## config.mk

```make
export PLATFORM = ihp-sg13g2
export DESIGN_NAME = hsync_lock
export DESIGN_NICKNAME = d
export VERILOG_FILES = /design/src/rtl/vga_timing_pkg.sv /design/src/rtl/sync_edge_det.sv /design/src/rtl/hsync_lock.sv
export SDC_FILE = /design/constraint.sdc
export NUM_CORES = 1
export LEC_CHECK = 0
export BUFFER_PORTS_ARGS = -buffer_cell sg13g2_buf_2
export CORE_ASPECT_RATIO = 1.75
export CORE_MARGIN = 35
export CORE_UTILIZATION = 45
export DETAILED_ROUTE_END_ITERATION = 8
export PLACE_DENSITY = 0.66
export SYNTH_ARGS = -nofsm -noshare
export SYNTH_HDL_FRONTEND = slang
export SYNTH_SLANG_ARGS = --single-unit
```

## constraint.sdc

```tcl
create_clock -name clk -period 1.3 [get_ports clk]
set_clock_uncertainty 0.05 [all_clocks]
set_input_delay 0.325 -clock clk [delete_from_list [all_inputs] [get_ports clk]]
set_output_delay 0.325 -clock clk [all_outputs]
set_load 0.01 [all_outputs]
```

## src/rtl/vga_timing_pkg.sv

```systemverilog
// Horizontal timing defaults, lock-state encoding and counter helpers shared by
// the hsync lock logic and the hsync generator.
package vga_timing_pkg;

    localparam int DEF_H_ACTIVE   = 200;
    localparam int DEF_H_FP       = 10;
    localparam int DEF_H_SYNC     = 32;
    localparam int DEF_H_BP       = 22;
    localparam int DEF_H_TOTAL    = DEF_H_ACTIVE + DEF_H_FP + DEF_H_SYNC + DEF_H_BP;
    localparam int DEF_LOCK_LINES = 4;
    localparam int CNT_W          = 9;

    typedef enum logic [1:0] {
        ST_SEARCH  = 2'd0,
        ST_ACQUIRE = 2'd1,
        ST_LOCKED  = 2'd2
    } lock_state_t;

    function automatic logic [CNT_W-1:0] sat_inc(input logic [CNT_W-1:0] v);
        return (v == {CNT_W{1'b1}}) ? v : v + CNT_W'(1);
    endfunction

endpackage

```

## src/rtl/sync_edge_det.sv

```systemverilog
// Registers the sync input, flags its leading edge one clock later and measures
// the width of the most recently completed sync pulse.
module sync_edge_det
    import vga_timing_pkg::*;
#(
    parameter bit SYNC_POL = 1'b1
) (
    input  logic             clk,
    input  logic             reset,
    input  logic             sync_in,
    output logic             lead_edge,
    output logic [CNT_W-1:0] last_width
);

    logic             samp_r;
    logic             samp_d_r;
    logic             edge_r;
    logic [CNT_W-1:0] width_r;
    logic [CNT_W-1:0] last_width_r;
    logic             asserted_s;
    logic             rise_s;
    logic             fall_s;

    // Samples are normalised to "asserted = 1" before any history is kept.
    assign asserted_s = (sync_in == SYNC_POL);
    assign rise_s     = samp_r & ~samp_d_r;
    assign fall_s     = ~samp_r & samp_d_r;

    // Sync history, registered edge pulse and pulse-width measurement.
    always_ff @(posedge clk) begin
        if (reset) begin
            samp_r       <= 1'b0;
            samp_d_r     <= 1'b0;
            edge_r       <= 1'b0;
            width_r      <= {CNT_W{1'b0}};
            last_width_r <= {CNT_W{1'b0}};
        end else begin
            samp_r   <= asserted_s;
            samp_d_r <= samp_r;
            edge_r   <= rise_s;
            if (rise_s) begin
                width_r <= CNT_W'(1);
            end else if (samp_r) begin
                width_r <= sat_inc(width_r);
            end else begin
                width_r <= width_r;
            end
            if (fall_s) begin
                last_width_r <= width_r;
            end else begin
                last_width_r <= last_width_r;
            end
        end
    end

    assign lead_edge  = edge_r;
    assign last_width = last_width_r;

endmodule

```

## src/rtl/hsync_lock.sv

```systemverilog
// Horizontal sync lock: qualifies incoming hsync timing, then free-runs a column
// counter that trails the transmitter column by exactly two clocks.
module hsync_lock
    import vga_timing_pkg::*;
#(
    parameter int H_ACTIVE   = DEF_H_ACTIVE,
    parameter int H_FP       = DEF_H_FP,
    parameter int H_SYNC     = DEF_H_SYNC,
    parameter int H_BP       = DEF_H_BP,
    parameter int LOCK_LINES = DEF_LOCK_LINES,
    parameter bit HSYNC_POL  = 1'b1
) (
    input  logic       clk,
    input  logic       reset,
    input  logic       hsync,
    input  logic       hblank_n,
    output logic       locked,
    output logic [8:0] x,
    output logic       active,
    output logic       line_start,
    output logic       err,
    output logic [8:0] period
);

    localparam int H_TOTAL = H_ACTIVE + H_FP + H_SYNC + H_BP;
    localparam int GOOD_W  = $clog2(LOCK_LINES + 1);

    localparam logic [CNT_W-1:0]  LAST_X_C  = CNT_W'(H_TOTAL - 1);
    localparam logic [CNT_W-1:0]  TOTAL_C   = CNT_W'(H_TOTAL);
    localparam logic [CNT_W-1:0]  ACTIVE_C  = CNT_W'(H_ACTIVE);
    localparam logic [CNT_W-1:0]  SYNC_C    = CNT_W'(H_SYNC);
    // The registered edge is consumed on the clock that moves x onto this column.
    localparam logic [CNT_W-1:0]  EDGE_X_C  = CNT_W'(H_ACTIVE + H_FP + 1);
    localparam logic [CNT_W-1:0]  PRE_SAT_C = CNT_W'((1 << CNT_W) - 2);
    localparam logic [GOOD_W-1:0] LOCK_C    = GOOD_W'(LOCK_LINES);

    lock_state_t       state_r, state_nx_s;
    logic [CNT_W-1:0]  x_r, x_nx_s, x_step_s;
    logic [CNT_W-1:0]  cnt_r, cnt_nx_s;
    logic [CNT_W-1:0]  period_r, period_nx_s;
    logic [GOOD_W-1:0] good_r, good_nx_s, good_inc_s;
    logic              bad_r, bad_nx_s;
    logic              err_nx_s;
    logic              locked_r, active_r, line_start_r, err_r;
    logic              hblank_r, hblank_d_r;
    logic              lead_edge_s;
    logic [CNT_W-1:0]  last_width_s;
    logic              line_ok_s, pos_ok_s, blank_bad_s, timeout_s;

    sync_edge_det #(
        .SYNC_POL (HSYNC_POL)
    ) u_edge_det (
        .clk        (clk),
        .reset      (reset),
        .sync_in    (hsync),
        .lead_edge  (lead_edge_s),
        .last_width (last_width_s)
    );

    assign x_step_s    = (x_r == LAST_X_C) ? {CNT_W{1'b0}} : x_r + CNT_W'(1);
    assign good_inc_s  = good_r + GOOD_W'(1);
    assign line_ok_s   = (cnt_r == TOTAL_C) && (last_width_s == SYNC_C);
    assign pos_ok_s    = (x_step_s == EDGE_X_C) && (last_width_s == SYNC_C);
    // hblank_d_r is two clocks old, the same age as the column held in x_r.
    assign blank_bad_s = (hblank_d_r != (x_r < ACTIVE_C));
    assign timeout_s   = !lead_edge_s && (cnt_r == PRE_SAT_C);

    // Next-state, column, line-quality and error decisions.
    always_comb begin
        state_nx_s  = state_r;
        x_nx_s      = {CNT_W{1'b0}};
        good_nx_s   = good_r;
        bad_nx_s    = bad_r;
        err_nx_s    = 1'b0;
        cnt_nx_s    = sat_inc(cnt_r);
        period_nx_s = period_r;
        if (lead_edge_s) begin
            cnt_nx_s    = CNT_W'(1);
            period_nx_s = cnt_r;
        end else begin
            cnt_nx_s    = sat_inc(cnt_r);
        end
        if (timeout_s) begin
            err_nx_s   = 1'b1;
            state_nx_s = ST_SEARCH;
            bad_nx_s   = 1'b0;
        end else begin
            case (state_r)
                ST_SEARCH: begin
                    if (lead_edge_s) begin
                        state_nx_s = ST_ACQUIRE;
                        good_nx_s  = {GOOD_W{1'b0}};
                    end else begin
                        state_nx_s = ST_SEARCH;
                    end
                end
                ST_ACQUIRE: begin
                    if (!lead_edge_s) begin
                        good_nx_s = good_r;
                    end else if (!line_ok_s) begin
                        good_nx_s = {GOOD_W{1'b0}};
                    end else if (good_inc_s == LOCK_C) begin
                        state_nx_s = ST_LOCKED;
                        x_nx_s     = EDGE_X_C;
                        good_nx_s  = {GOOD_W{1'b0}};
                        bad_nx_s   = 1'b0;
                    end else begin
                        good_nx_s  = good_inc_s;
                    end
                end
                ST_LOCKED: begin
                    x_nx_s   = x_step_s;
                    err_nx_s = blank_bad_s;
                    if (!lead_edge_s) begin
                        bad_nx_s = bad_r;
                    end else if (pos_ok_s) begin
                        bad_nx_s = 1'b0;
                    end else if (bad_r) begin
                        err_nx_s   = 1'b1;
                        state_nx_s = ST_SEARCH;
                        x_nx_s     = {CNT_W{1'b0}};
                        bad_nx_s   = 1'b0;
                    end else begin
                        err_nx_s   = 1'b1;
                        bad_nx_s   = 1'b1;
                    end
                end
                default: begin
                    state_nx_s = ST_SEARCH;
                    good_nx_s  = {GOOD_W{1'b0}};
                    bad_nx_s   = 1'b0;
                end
            endcase
        end
    end

    // State, counters and registered outputs.
    always_ff @(posedge clk) begin
        if (reset) begin
            state_r      <= ST_SEARCH;
            x_r          <= {CNT_W{1'b0}};
            cnt_r        <= {CNT_W{1'b0}};
            period_r     <= {CNT_W{1'b0}};
            good_r       <= {GOOD_W{1'b0}};
            bad_r        <= 1'b0;
            locked_r     <= 1'b0;
            active_r     <= 1'b0;
            line_start_r <= 1'b0;
            err_r        <= 1'b0;
            hblank_r     <= 1'b0;
            hblank_d_r   <= 1'b0;
        end else begin
            state_r      <= state_nx_s;
            x_r          <= x_nx_s;
            cnt_r        <= cnt_nx_s;
            period_r     <= period_nx_s;
            good_r       <= good_nx_s;
            bad_r        <= bad_nx_s;
            locked_r     <= (state_nx_s == ST_LOCKED);
            active_r     <= (state_nx_s == ST_LOCKED) && (x_nx_s < ACTIVE_C);
            line_start_r <= (state_nx_s == ST_LOCKED) && (x_nx_s == {CNT_W{1'b0}});
            err_r        <= err_nx_s;
            hblank_r     <= hblank_n;
            hblank_d_r   <= hblank_r;
        end
    end

    assign locked     = locked_r;
    assign x          = x_r;
    assign active     = active_r;
    assign line_start = line_start_r;
    assign err        = err_r;
    assign period     = period_r;

endmodule

```

==> impl_metrics.toml, run 1 <==
[global_routing]
grt-ovfl-total = 0
antenna_found_initial = 0
first_global_vias = 2531
grt_max_degree = 17
grt_usage_pct = 4.33
grt_pass1_wl_microns = 15800

[route]
drtIter0Drc = 140
antenna_left = 0
wirelength_metal2_microns = 6410
wl_per_cell_microns = 21.2
drc = 0
wl_metal4_microns = 268
vias = 2625
post_drt_via_cell_ratio = 5.45
firstDrtPassIters = 4
drt-total-wl_microns = 10200
wl_metal3_microns = 3560

[yosys]
synthMuxAreaShare_pct = 0.679
yosysMostFrequentCell = "dfrbpq_1"
synth_compound_area_share_pct = 9.54
yosysTopAreaCellShare_pct = 54.1
synth_xor_area_share_pct = 3.53
ys_warn_count = 1
synth_comb_area_leader = "simple AND/OR/NAND/NOR gates"
synth-seq-cells = 59
synthTopCellsByCount = "dfrbpq_1, nand2_1, a21oi_1"
synth_area_leaders = "dfrbpq_1, nand2_1, a21oi_1"
synthCells = 325
synth_top_area_cell = "dfrbpq_1"
synth_flop_cell = "dfrbpq_1"
synth.cell_area_sq_um = 5340
yosys.area_share.simple_pct = 29.5
ys_types = 28
synth.avg_cell_area_sq_um = 16.4
yosysSeqAreaShare_pct = 54.1

[sta]
rsz0062_at_grt = "true"
finalHoldViolations = 0
slew_viol_final = 0
relSlewSlack_pct = 90.9
tightest_slew_ps = 229
worst_slack_ps = -36.8
drv_fanout = 1
tns_ps = -64.1
period_needed_ps = 1340
holdWs_ps = 134
max_freq_mhz = 748
setup_viol = 2
fin_crit_sh_pct = 103

[power_and_ir_drop]
switching_power_mw = 0.752
ir_worst_vdd_uv = 14000
p_leak_nw = 300
swShare_pct = 14.7
power.internal_mw = 4.36
pwr-share-seq_pct = 48.8
powerDensity_nw_per_um2 = 705
combPwrFrac_pct = 1.9
clockPowerShare_pct = 49.3

[cts]
htreeDepth = 4
clock_latency_ps = 290
clkTransAtPathRegs_ps = 30
cts_max_path_buffers = 2
cts_tree = "done"
numCtsBuffers = 17
root_buffer = "buf_8"
cts_sinks = 59

[place]
dpl.hpwl_microns = 7680
place_worst_setup_slack_ps = -49.8
postPlaceCellArea_sq_um = 6230
gp_congestion = 0.494
port_buffers = 25

[floorplan]
n_tap_cell = 0
coreArea_sq_um = 11500
io_pins = 26
rows = 37
start_util_pct = 46.5
die_x_microns = 152
dieArea_sq_um = 32600
die_h_microns = 214

[layout]
num_antenna_cells = 0
post_route_cells_drive_above_1_share_pct = 15.6
multi_input_area_sq_um = 2390
nNetsFinal = 483
design_area_sq_um = 7250
area_growth_pct = 35.8
utilization_pct = 63.2
fill_cells = 606
regArea_sq_um = 2910

[critical_path]
worstSetupPathType = "reg2reg"
cp_data_arrival_time_ps = 1460
required_ps = 1430
cp-start-kind = "flop"
crit_fanout = 6
crit_path_end_kind = "flop"

[job]
drv_cap = 0

[hold_path]
hold_class = "in2reg"

[status]
violations = "fanout limit, setup timing"
status = "finished with violations"
[power groups by stage]
stage / sequential (mW) / combinational [mW] / clock, mW
floorplan: 2.51 / 0.0634 / 0
global placement: 2.51 / 0.0909 / 0
detailed placement: 2.51 / 0.0918 / 0
CTS: 2.49 / 0.0921 / 2.55
global route: 2.50 / 0.109 / 2.64
finish: 2.50 / 0.0956 / 2.52
[worst max-delay path, stage by stage (launching register included)]
cell	delay, ps
dfrbpq_2	220
buf_1	100
nand3_1	130
or4_1	230
nand4_1	80
and3_1	170
a21o_1	140
and3_1	120
[metal layers]
layer	share of wire [%]	global-route usage (%)	up-vias
Metal5	0	0	-
Metal4	2.6	0	0
Metal3	35	5.47	62
Metal2	63	12.7	1158
Metal1	-	-	1405
[cell usage in the layout, fill, tap and decap left out, drive strengths merged]
master,instances
buf,102
tiehi,59
dfrbpq,59
nand2,58
a21oi,41
nor2,29
inv,18
o21ai,11
nand4,10
nor2b,10
nand2b,9
nor3,9
and2,8
xor2,8
nand3,7
and3,7
or2,7
nor4,6
or4,5
xnor2,5
nand3b,4
a21o,3
or3,3
and4,2
mux2,2
[cell families after synthesis]
| logic type | Yosys count |
|---|---|
| AND/OR/NAND/NOR | 174 |
| flip-flops | 59 |
| AO/OA/AOI/OAI | 55 |
| buffers and inverters | 21 |
| XOR/XNOR | 13 |
| multiplexers | 2 |
| other | 1 |
[state kept, by name, indices dropped and copies added, names as in the netlist]
register               cells
hblank_r                   1
cnt_r                      9
active                     1
u_edge_det.samp_r          1
err                        1
bad_r                      1
u_edge_det.width_r         9
good_r                     3
state_r                    2
u_edge_det.last_width      9
line_start                 1
u_edge_det.lead_edge       1
period                     9
x                          9
u_edge_det.samp_d_r        1
hblank_d_r                 1
[stage by stage]
stage          power, mW  std cells
2_1_floorplan       2.58        383
3_3_place_gp        2.61        442
3_5_place_dp        2.61        442
4_1_cts             5.14        468
5_1_grt             5.25        482
6_report            5.11        482
[layout make-up]
class,instances,area share [%]
clock buffers,17,10.3
clock inverters,5,0.375
inverters,13,0.975
multi-input cells,244,32.9
flip-flops and latches,59,40.1
tie cells,59,5.90
repair buffers,85,9.43
[timing repair]
action,4_1_cts,5_1_grt
resized for setup,2,26
pin swaps,5,16
setup buffers,4,14
setup endpoints to repair,9,13
gates cloned,0,0
hold buffers,0,0
[worst paths after layout]
path	slack [ps]	start	endpoint	depth (start not counted)
setup reg to reg	-40	x[3]	active	7
setup / recovery	-40	x[3]	active	7
hold / removal	130	hblank_n	hblank_r	2
hold reg to reg	210	hblank_r	hblank_d_r	1
(Power assumes the default switching activity.)
==> run 2, diff against run 1 <==
--- a/config.mk
+++ b/config.mk
@@ -6,7 +6,7 @@
 export NUM_CORES = 1
 export LEC_CHECK = 0
 export BUFFER_PORTS_ARGS = -buffer_cell sg13g2_buf_2
-export CORE_ASPECT_RATIO = 1.75
+export CORE_ASPECT_RATIO = 0.9
 export CORE_MARGIN = 35
 export CORE_UTILIZATION = 45
 export DETAILED_ROUTE_END_ITERATION = 8
==> impl_metrics.toml, run 2 (synthesis results as in run 1) <==
[power_and_ir_drop]
swShare_pct = 14.9
clockPowerShare_pct = 36.0
power.internal_mw = 3.44
ir_worst_vdd_uv = 8910
p_leak_nw = 311
combPwrFrac_pct = 2.4
powerDensity_nw_per_um2 = 604
pwr-share-seq_pct = 61.6
switching_power_mw = 0.602

[layout]
post_route_cells_drive_above_1_share_pct = 14.5
num_antenna_cells = 0
layout_commonest_cell = "tiehi"
design_area_sq_um = 6700
area_growth_pct = 25.5
nNetsFinal = 464
final_cell_mix = "tiehi, nand2_1, dfrbpq_1"

[sta]
drv_fanout = 1
slew_viol_final = 0
finalHoldViolations = 0
period_needed_ps = 1290
relSlewSlack_pct = 90.3
tns_ps = 0
rsz0062_at_grt = "true"
max_freq_mhz = 777
fin_crit_sh_pct = 99.0
tightest_slew_ps = 243
setup_viol = 0

[floorplan]
die_h_microns = 173
start_util_pct = 47.4
coreArea_sq_um = 11300
n_tap_cell = 0
dieArea_sq_um = 32000
die_x_microns = 185
io_pins = 26
rows = 26

[route]
antenna_left = 0
firstDrtPassIters = 6
drc = 0
drtIter0Drc = 118
drt-total-wl_microns = 9650
vias = 2528
wl_per_cell_microns = 20.8
post_drt_via_cell_ratio = 5.46

[job]
drv_cap = 0

[cts]
clkTransAtPathRegs_ps = 30
root_buffer = "buf_4"
cts_tree = "done"
cts_max_path_buffers = 2
numCtsBuffers = 17
clock_latency_ps = 330
htreeDepth = 4
cts_sinks = 59

[critical_path]
cp_slowest_cell = "dfrbpq_2"
critical_path.top_delay_family = "simple AND/OR/NAND/NOR gates"
worstSetupPathType = "reg2reg"
reg2regPathDepth = 6
cp_data_arrival_time_ps = 1450
crit_path_max_incr_delay_ps = 210
reg2reg_to = "active"
required_ps = 1460
cp.depth = 6
regToRegSetupSlack_ps = 10
r2r-start = "x[3]"
cp_cell_sequence = "nor4_2 -> nand4_1 -> nand4_1 -> and3_1 -> a21o_1 -> and3_1"
crit_path_end_kind = "flop"
worst-path-buf-inv = 0
cp-start-kind = "flop"
crit_fanout = 7

[hold_path]
hp-start = "hsync"
hold_class = "in2reg"
hold_end = "u_edge_det.samp_r"
hold_depth = 2

[global_routing]
grt_max_degree = 17
grt_usage_pct = 4.13
grt-ovfl-total = 0
grt_pass1_wl_microns = 15500
antenna_found_initial = 0
first_global_vias = 2571

[place]
gp_congestion = 0.506
port_buffers = 25
postPlaceCellArea_sq_um = 6170
dpl.hpwl_microns = 7380

[status]
violations = "fanout limit"
status = "finished with violations"
==> run 2: metal layers <==
layer	track usage, %	wire (microns)	up-vias	part of all wire (%)
Metal4	0.0535	259	0	2.7
Metal1	-	-	1372	-
Metal5	0	0	-	0
Metal3	7.25	4390	52	45
Metal2	9.39	5000	1104	52
==> run 2: timing repair <==
item	CTS	global route
hold buffers	0	0
setup endpoints to repair	9	19
resized for setup	2	15
pin swaps	2	10
setup buffers	2	6
==> run 2: stage by stage <==
step           utilization, %  power [mW]  cells  worst slack [ps]  hold WS [ps]
6_report                 59.4        4.05    463              12.5          99.3
5_1_grt                  59.4        4.17    463             -50.3          79.2
4_1_cts                  58.7        4.08    457              5.43          83.6
3_5_place_dp             54.7        2.61    433             -79.6           223
3_3_place_gp             54.7        2.61    433             -35.1           217
2_1_floorplan               -        2.58    383              39.0           196
==> run 2: power by group through the flow <==
stage | sequential (mW) | clock, mW | combinational [mW]
6_report | 2.49 | 1.46 | 0.0962
5_1_grt | 2.49 | 1.57 | 0.110
3_3_place_gp | 2.51 | 0 | 0.0912
2_1_floorplan | 2.51 | 0 | 0.0634
3_5_place_dp | 2.51 | 0 | 0.0927
4_1_cts | 2.49 | 1.50 | 0.0931
==> run 2: final cells by class <==
class / instances / area, sq um
fill: 627 / 4570
sequential: 59 / 2900
multi-input combinational: 244 / 2350
timing repair buffer: 66 / 533
tie: 59 / 428
clock buffer: 17 / 392
inverter: 13 / 70.8
clock inverter: 5 / 27.2
==> run 2: worst max-delay path by stage <==
stage / startpoint / to
finish: x[3] / active
global route: x[7] / active
CTS: x[0] / active
detailed placement: x[7] / active
global placement: u_edge_det.last_width[1] / line_start
floorplan: x[0] / active
==> run 3, diff against run 2 <==
--- a/config.mk
+++ b/config.mk
@@ -6,11 +6,15 @@
 export NUM_CORES = 1
 export LEC_CHECK = 0
 export BUFFER_PORTS_ARGS = -buffer_cell sg13g2_buf_2
+export CELL_PAD_IN_SITES_DETAIL_PLACEMENT = 2
+export CELL_PAD_IN_SITES_GLOBAL_PLACEMENT = 2
 export CORE_ASPECT_RATIO = 0.9
 export CORE_MARGIN = 35
-export CORE_UTILIZATION = 45
+export CORE_UTILIZATION = 36
 export DETAILED_ROUTE_END_ITERATION = 8
-export PLACE_DENSITY = 0.66
+export MAX_ROUTING_LAYER = Metal4
+export PLACE_DENSITY = 0.76
+export RECOVER_POWER = 100
 export SYNTH_ARGS = -nofsm -noshare
 export SYNTH_HDL_FRONTEND = slang
 export SYNTH_SLANG_ARGS = --single-unit
==> impl_metrics.toml, run 3 (synthesis results as in run 1) <==
[global_routing]
antenna_found_initial = 0
grt_pass1_wl_microns = 20200
grt_usage_pct = 6.69
grt_max_degree = 17
first_global_vias = 3070
grt-ovfl-total = 0

[floorplan]
io_pins = 26
n_tap_cell = 0
coreArea_sq_um = 14000
die_x_microns = 198
start_util_pct = 38.0
die_h_microns = 186
dieArea_sq_um = 36800
rows = 29

[critical_path]
crit_fanout = 4
cp-start-kind = "flop"
worstSetupPathType = "reg2reg"
crit_path_end_kind = "flop"
required_ps = 1470
cp_data_arrival_time_ps = 1550

[route]
wirelength_metal2_microns = 7460
drtIter0Drc = 112
post_drt_via_cell_ratio = 5.58
wl_metal3_microns = 5290
wl_metal4_microns = 308
antenna_left = 0
drc = 0
firstDrtPassIters = 4
vias = 2757
wl_per_cell_microns = 26.4
drt-total-wl_microns = 13100

[place]
dpl.hpwl_microns = 9540
place_worst_setup_slack_ps = -46.2
gp_congestion = 0.587
port_buffers = 25

[cts]
clock_latency_ps = 340
cts_max_path_buffers = 2
cts_tree = "done"
hold_buffers = 0
numCtsBuffers = 17
cts_sinks = 59
root_buffer = "buf_4"
htreeDepth = 4
clkTransAtPathRegs_ps = 30

[sta]
period_needed_ps = 1380
finalHoldViolations = 0
rsz0062_at_grt = "true"
fin_crit_sh_pct = 106
max_freq_mhz = 725
holdWs_ps = 89.9
drv_fanout = 1
tns_ps = -488
worst_slack_ps = -78.6
tightest_slew_ps = 258
slew_viol_final = 0
setup_viol = 10
relSlewSlack_pct = 89.7

[status]
violations = "fanout limit, setup timing"
status = "finished with violations"

[hold_path]
hold_class = "in2reg"

[power_and_ir_drop]
p_total_mw = 4.09
ir_worst_vdd_uv = 6050
p_leak_nw = 458
powerDensity_nw_per_um2 = 587

[job]
drv_cap = 0

[layout]
area_growth_pct = 30.3
layout_commonest_cell = "buf_1"
num_antenna_cells = 0
multi_input_area_sq_um = 2350
post_route_cells_drive_above_1_share_pct = 12.1
final_cell_mix = "buf_1, tiehi, nand2_1"
nNetsFinal = 495
regArea_sq_um = 2900
utilization_pct = 49.5
fill_cells = 933
==> run 3: cell types whose count changed in the layout (fill, tap and decap cells not counted), moves of 2 or more <==
cell    previous run  this run
buf_1             36        73
buf_2             30        21
buf_8             16        19
nor3_1             8         6
nor3_2             1         3
==> run 3: layout make-up <==
type,count,area share (%)
clock buffers,17,5.63
clock inverters,5,0.391
inverters,13,1.02
repair buffers,97,11.4
tie cells,59,6.15
multi-input cells,244,33.7
flip-flops and latches,59,41.7
==> run 3: repair_timing <==
action / CTS / global route
endpoints found under the setup margin: 13 / 23
setup buffers: 14 / 5
pin swaps: 10 / 14
resized for setup: 6 / 21
==> run 3: critical path, stage by stage (launching register included) <==
cell      delay (ps)
dfrbpq_2         220
buf_1            100
nand3_1          160
or4_1            250
nand4_1           90
and3_1           140
a21o_1           130
and3_1           110
==> run 3: where the power goes <==
part           internal (mW)  switching [mW]
clock                  0.938           0.554
combinational         0.0278          0.0755
sequential              2.48          0.0101
total                   3.45           0.639
==> run 3: worst paths after layout <==
| kind | startpoint | to | slack [ps] | cells after the start |
|---|---|---|---|---|
| worst max register to register | x[3] | line_start | -80 | 7 |
| worst min register to register | hblank_r | hblank_d_r | 210 | 1 |
| worst min-delay path | hblank_n | hblank_r | 90 | 2 |
| worst max-delay path | x[3] | line_start | -80 | 7 |
==> run 3: through the flow <==
| step | cells | area (sq um) |
|---|---|---|
| CTS | 489 | 6880 |
| floorplan | 383 | 5760 |
| global route | 494 | 6960 |
| detailed placement | 454 | 6340 |
| finish | 494 | 6960 |
| global placement | 454 | 6340 |
==> run 3: layer usage <==
layer	global-route usage, %	vias to the layer above	share of wire [%]
Metal1	-	1439	-
Metal2	12.4	1276	57
Metal3	7.28	42	40
Metal4	0.239	0	2.4
Metal5	-	-	0
